**config.mk**
```make
export PLATFORM = asap7
export DESIGN_NAME = mem_copy_engine_flat
export DESIGN_NICKNAME = d
export VERILOG_FILES = /design/src/rtl/mem_copy_engine_pkg.sv /design/src/rtl/mem_copy_engine_if.sv /design/src/rtl/mem_copy_engine.sv /design/src/flat_wrapper.sv
export SDC_FILE = /design/constraint.sdc
export NUM_CORES = 1
export LEC_CHECK = 0
export ABC_AREA = 1
export BUFFER_PORTS_ARGS = -buffer_cell BUFx2_ASAP7_75t_R
export CAP_MARGIN = 20
export CORE_ASPECT_RATIO = 1.75
export CORE_MARGIN = 2
export CORE_UTILIZATION = 58
export CORNER = TC
export CTS_CLUSTER_DIAMETER = 25
export DETAILED_ROUTE_END_ITERATION = 8
export MAX_ROUTING_LAYER = M5
export PLACE_DENSITY = 0.81
export SLEW_MARGIN = 0
export SYNTH_ARGS = -nofsm -noshare
export SYNTH_HDL_FRONTEND = slang
export SYNTH_SLANG_ARGS = --single-unit
```
**constraint.sdc**
```tcl
# times in ps, capacitances in fF
create_clock -name clk -period 500 [get_ports clk]
set_clock_uncertainty 20 [all_clocks]
set_input_delay 25 -clock clk [delete_from_list [all_inputs] [get_ports clk]]
set_output_delay 25 -clock clk [all_outputs]
set_load 0.5 [all_outputs]
```
**src/rtl/mem_copy_engine_pkg.sv**
```systemverilog
// Shared types and widths for the block-copy engine.
// Imported by the engine and its memory-bus interface.
package mem_copy_pkg;

  localparam int ADDR_WIDTH = 16;
  localparam int DATA_WIDTH = 8;

  typedef enum logic [1:0] {
    IDLE,
    READ,
    WRITE,
    DONE
  } copy_state_t;

endpackage

```
**src/rtl/mem_copy_engine_if.sv**
```systemverilog
// Byte-wide memory port driven by the copy engine; memory answers reads combinationally.
// The engine takes the master side, the memory (or bus mux) the slave side.
interface mem_copy_engine_if #(
  parameter int ADDR_WIDTH = mem_copy_pkg::ADDR_WIDTH,
  parameter int DATA_WIDTH = mem_copy_pkg::DATA_WIDTH
);

  logic [ADDR_WIDTH-1:0] memAddress;
  logic [DATA_WIDTH-1:0] memWriteData;
  logic                  memWriteEnable;
  logic [DATA_WIDTH-1:0] memReadData;

  modport master (
    output memAddress,
    output memWriteData,
    output memWriteEnable,
    input  memReadData
  );

  modport slave (
    input  memAddress,
    input  memWriteData,
    input  memWriteEnable,
    output memReadData
  );

endinterface

```
**src/rtl/mem_copy_engine.sv**
```systemverilog
// Forward block copy: one byte read then written every two cycles, ascending, wrapping addresses.
// Commands are accepted only in IDLE; start elsewhere is dropped without re-latching operands.
module mem_copy_engine #(
  parameter int ADDR_WIDTH = mem_copy_pkg::ADDR_WIDTH,
  parameter int DATA_WIDTH = mem_copy_pkg::DATA_WIDTH
) (
  input  logic                  clk,
  input  logic                  reset,
  input  logic                  start,
  input  logic [ADDR_WIDTH-1:0] srcAddr,
  input  logic [ADDR_WIDTH-1:0] dstAddr,
  input  logic [ADDR_WIDTH-1:0] length,
  mem_copy_engine_if.master     mem,
  output logic                  busy,
  output logic                  done,
  output logic [ADDR_WIDTH-1:0] bytesCopied
);

  import mem_copy_pkg::*;

  copy_state_t           state;
  copy_state_t           state_nxt;
  logic [ADDR_WIDTH-1:0] src_q;
  logic [ADDR_WIDTH-1:0] dst_q;
  logic [ADDR_WIDTH-1:0] len_q;
  logic [DATA_WIDTH-1:0] data_q;
  logic                  last_byte;

  // Counter wraps with the same width as length, so length=all-ones still terminates.
  assign last_byte = ((bytesCopied + ADDR_WIDTH'(1)) == len_q);

  always_ff @(posedge clk) begin
    if (reset) begin
      state       <= IDLE;
      src_q       <= '0;
      dst_q       <= '0;
      len_q       <= '0;
      data_q      <= '0;
      bytesCopied <= '0;
    end else begin
      state <= state_nxt;
      case (state)
        IDLE: begin
          if (start) begin
            src_q       <= srcAddr;
            dst_q       <= dstAddr;
            len_q       <= length;
            bytesCopied <= '0;
          end
        end
        READ:    data_q      <= mem.memReadData;
        WRITE:   bytesCopied <= bytesCopied + ADDR_WIDTH'(1);
        default: ;
      endcase
    end
  end

  always_comb begin
    state_nxt          = state;
    mem.memAddress     = '0;
    mem.memWriteData   = '0;
    mem.memWriteEnable = 1'b0;
    busy               = 1'b0;
    done               = 1'b0;
    case (state)
      IDLE: begin
        if (start) begin
          state_nxt = (length != '0) ? READ : DONE;
        end
      end
      READ: begin
        busy           = 1'b1;
        mem.memAddress = src_q + bytesCopied;
        state_nxt      = WRITE;
      end
      WRITE: begin
        busy               = 1'b1;
        mem.memAddress     = dst_q + bytesCopied;
        mem.memWriteData   = data_q;
        mem.memWriteEnable = 1'b1;
        state_nxt          = last_byte ? DONE : READ;
      end
      DONE: begin
        done      = 1'b1;
        state_nxt = IDLE;
      end
      default: state_nxt = IDLE;
    endcase
  end

endmodule

```
**src/flat_wrapper.sv**
```systemverilog
// flat-port wrapper written by rule: the top's interface ports become plain ports
module mem_copy_engine_flat import mem_copy_pkg::*;
#(
  parameter int ADDR_WIDTH = mem_copy_pkg::ADDR_WIDTH,
  parameter int DATA_WIDTH = mem_copy_pkg::DATA_WIDTH
)
  (clk, reset, start, srcAddr, dstAddr, length, busy, done, bytesCopied, mem_memAddress, mem_memWriteData, mem_memWriteEnable, mem_memReadData);
  mem_copy_engine_if #(.ADDR_WIDTH(ADDR_WIDTH), .DATA_WIDTH(DATA_WIDTH)) mem_i ();
  input  logic clk;
  input  logic reset;
  input  logic start;
  input  logic [ADDR_WIDTH-1:0] srcAddr;
  input  logic [ADDR_WIDTH-1:0] dstAddr;
  input  logic [ADDR_WIDTH-1:0] length;
  output logic busy;
  output logic done;
  output logic [ADDR_WIDTH-1:0] bytesCopied;
  output wire logic [$bits(mem_i.memAddress)-1:0] mem_memAddress;
  output wire logic [$bits(mem_i.memWriteData)-1:0] mem_memWriteData;
  output wire logic [$bits(mem_i.memWriteEnable)-1:0] mem_memWriteEnable;
  input wire logic [$bits(mem_i.memReadData)-1:0] mem_memReadData;
  assign mem_memAddress = mem_i.memAddress;
  assign mem_memWriteData = mem_i.memWriteData;
  assign mem_memWriteEnable = mem_i.memWriteEnable;
  assign mem_i.memReadData = mem_memReadData;
  mem_copy_engine #(.ADDR_WIDTH(ADDR_WIDTH), .DATA_WIDTH(DATA_WIDTH)) u_core (.clk(clk), .reset(reset), .start(start), .srcAddr(srcAddr), .dstAddr(dstAddr), .length(length), .mem(mem_i), .busy(busy), .done(done), .bytesCopied(bytesCopied));
endmodule
```
### Word level (Yosys, flattened, before mapping)

Cells that the tools add are included.

| storage, ports and cells | value |
|---|---|
| flip-flop bits (word level) | 74 |
| input bits | 59 |
| output and inout port bits | 43 |
| logic and storage cells | 31 |

| cells by class | value |
|---|---|
| add/sub/neg operators | 3 |
| equality and inequality tests | 5 |
| multiplexer cells | 11 |
| reduce and logical (&&, ||, !) cells | 6 |

Operators by type and width:

| cell | count |
|---|---|
| $pmux W16 S2 | 2 |
| $add A16 B16 Y16 | 2 |
| $add A16 B1 Y16 const B | 1 |
| $eq A16 B16 Y1 | 1 |
| $mux W16 | 1 |
| $reduce_bool A16 Y1 | 1 |
| $mux W8 | 1 |
| $pmux W2 S4 | 1 |
| $mux W2 | 3 |
| $eq A2 B2 Y1 const B | 2 |
| $reduce_and A2 Y1 | 2 |
| $mux W1 | 3 |
| $eq A2 B1 Y1 const B | 1 |
| $logic_not A2 Y1 | 1 |
| $ne A2 B2 Y1 const B | 1 |
| $reduce_bool A2 Y1 | 1 |
| $reduce_or A2 Y1 | 1 |

### Longest topological paths before layout

Gate-level depths: netlist of run 1.

| logic depth | value |
|---|---|
| word-level depth | 4 |
| gate-level depth with buffers | 16 |
| depth with buffers taken out | 14 |

### Least setup slack after synthesis of run 1

Ideal clock, no wire load.

| timing | value |
|---|---|
| kind | register to output |
| start | reg u_core.state[0] |
| end | out mem_memAddress[10] |
| data arrival time | 332.6 ps |
| required time | 455.0 ps |
| slack | 122.4 ps |
| cell stages (with the launch flop) | 14 |
| path buffers | 2 |
| cells stage by stage | DFFHQNx1 BUFx12f INVx8 NOR2x2 BUFx12f NAND2x2 AOI21x1 NOR2x2 NAND2x1 OAI21x1 AOI21x1 OAI21x1 XOR2x2 NOR2x2 |

| between the ends | value |
|---|---|
| longest elaborated chain between the ends | 2 |
| elaborated cells on any way between the ends | 3 |
| classes of those cells | eq/ne (2); mux (1) |

RTL lines:

| element | line | RTL |
|---|---|---|
| start: declaration | mem_copy_engine.sv:21 | `copy_state_t state;` |
| start signal: assignment | mem_copy_engine.sv:41 | `state <= state_nxt;` |
| $eq A2 B2 Y1 or $eq A2 B1 Y1 (tied branches) | mem_copy_engine.sv:65 | `case (state)` |
| $pmux W16 S2 (*) | mem_copy_engine.sv:65 |  |
| end: declaration | flat_wrapper.sv:18 | `output wire logic [$bits(mem_i.memAddress)-1:0] mem_memAddress;` |

Every way passes the cells marked *; elsewhere a longest branch is shown, timed or not.

### Worst setup path after layout of run 1

Ends and elaborated chain as after synthesis.

==> results of run 1 <==
==> routing by layer <==
layer / wire (µm) / GRT usage, % / part of all wire [%]
M2: 608 / 16.64 / 30
M3: 1111 / 21.86 / 55
M4: 189 / 3.162 / 9.4
M5: 108 / 3.785 / 5.4
M6: 0 / - / 0
M7: 0 / - / 0
==> critical path, delay by kind of cell (launching register included) <==
family,cells,cell delay (ps)
flops,1,83
compound gates,2,53
xor+xnor,2,82
simple gates,5,91
buf+inv,3,66
==> metrics by stage <==
stage | cell area, µm² | total power, mW
CTS | 99.32 | 0.4393
global route | 100.0 | 0.4532
global placement | 91.30 | 0.3074
floorplan | 83.47 | 0.2926
detailed placement | 91.30 | 0.3094
finish | 100.0 | 0.4419
==> cells in the final DEF (no fill, tap or decap), types with 3 or more instances in the layout <==
| cell | Yosys | routed |
|---|---|---|
| BUFx2 | 35 | 182 |
| BUFx10 | 0 | 3 |
| NAND2x2 | 11 | 12 |
| XOR2x2 | 28 | 28 |
| OA211x2 | 50 | 50 |
| NAND2x1 | 82 | 81 |
| AO21x1 | 19 | 19 |
| AO32x1 | 13 | 13 |
| BUFx6f | 2 | 3 |
| AND3x1 | 6 | 6 |
| NOR3x1 | 4 | 4 |
| INVx2 | 4 | 6 |
| INVx1 | 107 | 105 |
| OR4x1 | 29 | 29 |
| BUFx3 | 4 | 20 |
| NOR2x1 | 97 | 96 |
| DFFHQNx1 | 74 | 72 |
| BUFx4 | 0 | 9 |
| NOR2x2 | 12 | 13 |
| NAND3x1 | 12 | 12 |
| AND2x2 | 30 | 30 |
| OAI21x1 | 45 | 45 |
| AOI21x1 | 42 | 42 |
==> path summary, 6_finish.rpt <==
path                                             from  slack (ps)            endpoint  cells after the start
worst max-delay path                  u_core.state[0]          12  mem_memAddress[10]                     12
worst max register to register  u_core.bytesCopied[0]          86     u_core.state[1]                     11
worst min-delay path               mem_memReadData[5]           5    u_core.data_q[5]                      4
worst min register to register       u_core.len_q[11]          58    u_core.len_q[11]                      2
==> cell type report <==
| cell class | instances | share of cell area (%) |
|---|---|---|
| Multi-Input combinational cell | 490 | 52.62 |
| Sequential cell | 74 | 21.61 |
| Timing Repair Buffer | 203 | 15.35 |
| Inverter | 113 | 5.176 |
| Tap cell | 116 | 3.382 |
| Clock buffer | 16 | 1.866 |
==> flip-flops by register name, indices dropped and copies added (netlist names) <==
| register | flops |
|---|---|
| u_core.src_q | 16 |
| u_core.bytesCopied | 16 |
| u_core.state | 2 |
| u_core.len_q | 16 |
| u_core.data_q | 8 |
| u_core.dst_q | 16 |
==> logic make-up (layout without fill, tap and decap cells) <==
logic type                 count (synthesis)  count (layout)  synth area share, %
AOI/OAI and AO/OA                        171             171                23.20
xor gates and xnor gates                  30              30                5.764
adders and majority gates                  1               1               0.1572
buffers and inverters                    158             332                11.25
DFF                                       74              74                25.85
and+or+nand+nor                          288             288                33.78
==> timing repair <==
item                       4_1_cts  5_1_grt
setup buffers                    5        6
pin swaps                        2        5
hold buffers                    78        0
gates cloned                     0        0
hold endpoints to repair        58        0
resized for setup                2        5
setup endpoints to repair       10        7
==> where the power goes <==
part | switching (mW) | total, mW | internal, mW
combinational | 0.0622 | 0.118 | 0.0557
clock | 0.0597 | 0.126 | 0.0667
sequential | 0.00872 | 0.197 | 0.189
==> results.txt, run 1 <==
RSZ-0062 raised after global routing: yes
first-pass GRT wire length: 3.140 mm
# fillers: 721
top-count cell post-synth: INVx1
Setup violations, final: 0
Row Count: 58
max-slew violations: 0
detailed placement HPWL: 1.565 mm
worst-margin pin slew: 206.6 ps
die area: 259.6 µm²
total wire length: 2.017 mm
Routability Congestion: 0.6600
chip width: 13.07 µm
synth top area cells: DFFHQNx1, NOR2x1, NAND2x1
final period utilization: 97.56%
Startpoint Class: register
final setup TNS: 0 ps
status: complete, no violations
Max VDD drop: 0.001438 V
nature of the critical path endpoint: primary output
clk sink count: 74
Avg WL per Cell: 1.993 µm
CP Class: reg2out
ys flop type: DFFHQNx1
total track usage: 12.32%
global route overflow: 0
Yosys Warn Count: 1
leakage: 89.47 nW
min Tclk post-route: 487.8 ps
Inserted Clock Buffers: 9
Setup WS post-layout: 12.20 ps
Final ANT Viol Nets: 0
WP data arrival: 443 ps
post-route core utilization: 71.24%
largest net degree at the start of global routing: 73
# nets final: 950
TritonCTS clock tree: done
slowest stage delay, CP: 83 ps
worst path cell trace: INVx8, NOR2x2, BUFx3, NAND2x1, NAND2x1, XOR2x2, NOR2x1, AOI21x1, OAI21x1, XOR2x2, NOR2x2, BUFx2
Avg Vias per Cell: 6.656
Hold Crit Class: in2reg
Post-Syn Area: 83.47 µm²
Worst slew margin: 35.45%
cell taking the most area after synthesis: DFFHQNx1
Power Density: 4419 nW/µm²
slowest stage cell, crit path: DFFHQNx2
Final Non-Filler Cells: 1012
Cells after Synth: 722
max frequency: 2050 MHz
top post-synthesis cells by count: INVx1, NOR2x1, NAND2x1
Starting Density: 59.46%
Seq cells post-synth: 74
syn avg cell area: 0.1156 µm²
Fin. Hold Viols: 0
DRC Markers: 0
CTS H-tree lvls: 3
Synth top area share: 25.85%
crit-path max FO: 8
number of global-route vias before repair: 6631
diode count: 0
Seq/Total Area, Yosys: 25.85%
Root Buffer: BUFx4
starting DRC count in detailed routing: 179
Post-synth ARST share: 0%
Core ar.: 140.4 µm²
Reg clk slew, reported paths: 24 ps
sequential cell area: 21.61 µm²
Chip Height: 19.87 µm
placed cells: 907
Multi-input gate area: 52.62 µm²
share of cells above drive strength 1: 40.96%
PortBufs: 101
I/O pin total: 102
Net Count, Synth: 781
clock buffer depth: 2
DR pass1 iterations: 4
Area growth syn-to-layout: 19.81%
Crit path required time: 455 ps
pre-CTS WS: 40.92 ps
WHS: 4.649 ps
DR vias: 6736
Clock Latency Late Sink: 65 ps
max-cap viol count: 0
Netlist cell types: 30
(Power assumes the default switching activity.)
==> inputs of run 2 (changes only) <==
CELL_PAD_IN_SITES_DETAIL_PLACEMENT = 1   (was not set)
CELL_PAD_IN_SITES_GLOBAL_PLACEMENT = 1   (was not set)
CORE_UTILIZATION = 45   (was 58)
==> run 2 against run 1 <==
  * Utilization decreased by 15 points
  * Global-route usage is 1.1 points lower
  * Critical endpoint is now mem_memAddress[9]
  * Worst hold slack worse by 1.2 ps
  * Final area up 3.0%
  * Via count rose by 0.50%
  * Sequential power about the same
  * Routed wire length up 15%
  * Largest cell class unchanged
  * Cell count up 2.5%
  * Clock power grew 36%
  * Non-clock buffer count grew 9
==> results.txt, run 2 (same netlist as run 1, synthesis figures left out) <==
leakage: 94.33 nW
worst-margin pin slew: 217.8 ps
Avg Vias per Cell: 6.528
CTS H-tree lvls: 3
number of global-route vias before repair: 6832
cell family with most CP delay: simple AND/OR/NAND/NOR gates
GR Util M3: 20.76%
starting DRC count in detailed routing: 129
Worst path depth: 13
Routability Congestion: 0.6508
Chip Height: 22.02 µm
Final ANT Viol Nets: 0
final period utilization: 96.80%
R2R depth: 11
diode count: 0
busiest grt layer: M3
most frequent cells in the layout: BUFx2, INVx1, NOR2x1
Startpoint Class: register
Row Count: 66
total track usage: 11.19%
crit-path max FO: 8
nature of the critical path endpoint: primary output
max-cap viol count: 0
M2 Usage GRT: 15.02%
commonest non-fill, non-tap cell in the layout: BUFx2
Fin. Hold Viols: 0
max-slew violations: 0
detailed placement HPWL: 1.703 mm
Worst slew margin: 31.93%
Starting Density: 45.90%
clock buffer depth: 2
CP Class: reg2out
final setup TNS: 0 ps
first-pass GRT wire length: 3.485 mm
WHS: 3.416 ps
global route overflow: 0
Area growth syn-to-layout: 23.35%
min Tclk post-route: 484.0 ps
clk sink count: 74
total wire length: 2.316 mm
slowest stage cell, crit path: DFFHQNx2
die area: 314.7 µm²
Clock Latency Late Sink: 66 ps
DRC Markers: 0
grt M4 use: 2.980%
Most common cell on crit path: NOR2x2
buffers and inverters on the worst path: 4
PortBufs: 101
DR vias: 6770
TritonCTS clock tree: done
slowest stage delay, CP: 85 ps
DP Area: 91.74 µm²
final instance area: 103.0 µm²
Hold Crit Class: in2reg
worst path cell trace: NAND2x2, BUFx6f, NAND2x1, AOI21x1, NOR2x2, INVx1, NOR2x2, INVx1, OAI21x1, AO21x1, XOR2x2, NOR2x2, BUFx2
status: complete, no violations
Crit path required time: 455 ps
DR pass1 iterations: 4
# nets final: 959
Reg clk slew, reported paths: 27 ps
Power Density: 4787 nW/µm²
pre-CTS WS: 58.51 ps
Setup violations, final: 0
max frequency: 2066 MHz
Max VDD drop: 0.001399 V
Root Buffer: BUFx4
WP data arrival: 439 ps
largest net degree at the start of global routing: 73
share of cells above drive strength 1: 42.10%
Inserted Clock Buffers: 9
I/O pin total: 102
Hold Path Cell Cnt: 4
post-route core utilization: 56.61%
Setup WS post-layout: 15.99 ps
Core ar.: 181.9 µm²
chip width: 14.30 µm
Avg WL per Cell: 2.233 µm
==> run 2: cell count changes in the layout (fill, tap and decap cells not counted), moves of 2 or more <==
cell	change
NAND2x1	-3
BUFx24	+3
NAND2x2	+3
BUFx6f	+2
INVx3	+3
==> run 2: worst register-to-register path: cells and delay by family, from the launching register on <==
kind,cells,stage delay [ps]
and+or+nand+nor,7,192
DFF,1,95
xor gates and xnor gates,2,69
buffers and inverters,1,19
AOI/OAI and AO/OA,1,14
==> run 2: per-layer routing <==
layer  up-vias  wire length, µm
M3         328             1312
M4          60              189
M1        2705                -
M7           -                0
M6           0                0
M5           0               76
M2        3677              736
==> run 2: what timing repair did <==
action	in CTS	in global routing
setup endpoints to repair	8	8
pin swaps	0	13
endpoints found under the hold margin	58	0
hold buffers	82	0
gates cloned	0	1
setup buffers	1	15
resized for setup	5	19
==> run 2: metrics by stage <==
stage / total power [mW] / cells
global placement: 0.3086 / 922
global route: 0.5060 / 1037
detailed placement: 0.3109 / 922
floorplan: 0.2926 / 722
CTS: 0.4870 / 1021
finish: 0.4929 / 1037
==> run 2: layout make-up <==
| class | instances | area [µm²] |
|---|---|---|
| Clock buffer | 13 | 2.435 |
| Clock inverter | 3 | 0.2187 |
| Fill cell | 1410 | 78.91 |
| Inverter | 113 | 5.176 |
| Multi-Input combinational cell | 490 | 52.87 |
| Sequential cell | 74 | 21.61 |
| Tap cell | 132 | 3.849 |
| Timing Repair Buffer | 212 | 16.81 |
==> run 2: worst paths after layout <==
check                            to             startpoint  slack [ps]
setup reg to reg    u_core.state[1]  u_core.bytesCopied[0]          82
hold reg to reg    u_core.len_q[11]       u_core.len_q[11]          58
setup / recovery  mem_memAddress[9]        u_core.state[0]          16
hold / removal     u_core.data_q[0]     mem_memReadData[0]           3
==> run 2: where the power goes <==
group	internal (mW)	leakage, nW	switching [mW]
Sequential	0.189	16.7	0.00916
Clock	0.103	3.76	0.0681
Combinational	0.0598	73.9	0.0646
==> inputs of run 3 (changes only) <==
CORE_UTILIZATION = 40   (was 45)
MAX_ROUTING_LAYER = not set   (was M5)
PLACE_DENSITY = 0.73   (was 0.81)
==> run 3 against run 2 <==
  * Maximum frequency increased by 0.52%
  * Global-route usage decreased by 3.3 points
  * Count of clock-buffer cells in the layout increased by 1
  * Critical endpoint is now mem_memAddress[10]
  * Via count decreased by 1.2%
  * Power decreased by 6.5%
  * Largest cell class unchanged
  * Combinational power about the same
  * Final area decreased by 0.44%
==> results.txt, run 3 (same netlist as run 1, synthesis figures left out) <==
Root Buffer: BUFx4
hold path start: mem_memReadData[2]
Int Pwr: 0.3236 mW
I/O pin total: 102
Power Density: 4495 nW/µm²
commonest non-fill, non-tap cell in the layout: BUFx2
DR pass1 iterations: 3
reg-to-reg endpoint: u_core.state[1]
worst path cell trace: NAND2x2, BUFx12f, NAND2x1, AOI21x1, NOR2x2, NAND2x1, OAI21x1, AOI21x1, OAI21x1, XOR2x2, NOR2x2, BUFx2
Hold Crit Class: in2reg
Final Non-Filler Cells: 1048
Worst slew margin: 33.35%
most frequent cells in the layout: BUFx2, INVx1, NOR2x1
Clock power frac: 30.4%
total wire length: 2.274 mm
R2R depth: 11
setup slack, reg-to-reg: 98 ps
Routability Congestion: 0.5564
CTS H-tree lvls: 3
number of global-route vias before repair: 6828
# nets final: 962
Reg-to-Reg Start: u_core.bytesCopied[1]
worst-margin pin slew: 213.3 ps
status: complete, no violations
nature of the critical path endpoint: primary output
max-cap viol count: 0
placed cells: 929
largest net degree at the start of global routing: 73
Hold Path Cell Cnt: 4
Core ar.: 205.1 µm²
Avg WL per Cell: 2.170 µm
WP data arrival: 437 ps
Inserted Clock Buffers: 9
total power: 0.4608 mW
clock buffer depth: 2
Area growth syn-to-layout: 22.81%
buffers and inverters on the worst path: 2
DR vias: 6687
Comb power frac: 26.8%
final instance area: 102.5 µm²
Starting Density: 40.69%
DRC Markers: 0
TritonCTS clock tree: done
crit path launch: u_core.state[0]
Avg Vias per Cell: 6.381
Setup violations, final: 0
Clock Latency Late Sink: 65 ps
max-slew violations: 0
Chip Height: 23.11 µm
slowest stage delay, CP: 83 ps
share of cells above drive strength 1: 42.29%
final setup TNS: 0 ps
max frequency: 2077 MHz
starting DRC count in detailed routing: 194
crit-path max FO: 17
slowest stage cell, crit path: DFFHQNx2
detailed placement HPWL: 1.737 mm
clk sink count: 74
Reg clk slew, reported paths: 25 ps
leakage: 92.98 nW
DP Area: 91.77 µm²
post-route core utilization: 49.97%
first-pass GRT wire length: 3.518 mm
RSZ-0062 raised after global routing: yes
global route overflow: 0
Crit path required time: 455 ps
Hold Path End: u_core.data_q[2]
Max VDD drop: 0.001343 V
PortBufs: 101
cell family with most CP delay: compound AO/OA/AOI/OAI gates
switching power: 0.1371 mW
Reg power frac: 42.8%
diode count: 0
Row Count: 70
total track usage: 7.932%
CP Class: reg2out
Fin. Hold Viols: 0
final period utilization: 96.30%
min Tclk post-route: 481.5 ps
Startpoint Class: register
chip width: 14.92 µm
die area: 344.7 µm²
switch share: 29.75%
Final ANT Viol Nets: 0
-- run 3: metrics by stage --
stage / setup WS [ps] / hold WS, ps
finish: 18.50 / 5.448
detailed placement: 49.40 / 25.53
global route: -4.340 / 0.2394
CTS: 2.118 / 0.09581
floorplan: 122.4 / 2.410
global placement: 60.96 / 25.46
-- run 3: power by group through the flow --
stage	registers (mW)	logic [mW]	clock network (mW)
6_report	0.197	0.123	0.140
5_1_grt	0.198	0.130	0.147
4_1_cts	0.197	0.118	0.142
3_5_place_dp	0.204	0.106	0
3_3_place_gp	0.204	0.105	0
2_1_floorplan	0.203	0.0899	0
-- run 3: repair_timing --
item                                    4_1_cts  5_1_grt
setup buffers                                 3       17
hold endpoints to repair                     58        0
endpoints found under the setup margin       11        8
hold buffers                                 83        0
resized for setup                             7       16
pin swaps                                     0       17
-- run 3: worst reg2reg max path, delay by kind of cell, from the launching register on --
kind            cells  stage delay, ps
compound gates      1              15
simple gates        7             185
xor+xnor            2              68
buf+inv             1              19
flops               1              86
-- run 3: worst max path at each step --
stage | to | slack [ps] | cells past startpoint
2_1_floorplan | mem_memAddress[10] | 122 | 13
3_3_place_gp | mem_memAddress[10] | 61 | 11
3_5_place_dp | mem_memAddress[9] | 49 | 11
4_1_cts | mem_memAddress[9] | 2 | 14
5_1_grt | mem_memAddress[14] | -4 | 15
6_report | mem_memAddress[10] | 18 | 12
-- run 3: per-layer routing --
| layer | up-vias | GRT usage, % | wire length [µm] |
|---|---|---|---|
| M2 | 3639 | 14.11 | 737 |
| M5 | 0 | 2.664 | 90 |
| M3 | 279 | 18.31 | 1252 |
| M7 | - | 0 | 0 |
| M4 | 58 | 3.003 | 193 |
| M6 | 0 | 0 | 0 |
| M1 | 2711 | - | - |
-- run 3: cell type report --
type                            instances  area [µm²]
Clock buffer                           14       1.954
Timing Repair Buffer                  215       16.68
Sequential cell                        74       21.61
Inverter                              113       5.176
Fill cell                            1532       102.6
Clock inverter                          2      0.1458
Tap cell                              140       4.082
Multi-Input combinational cell        490       52.87
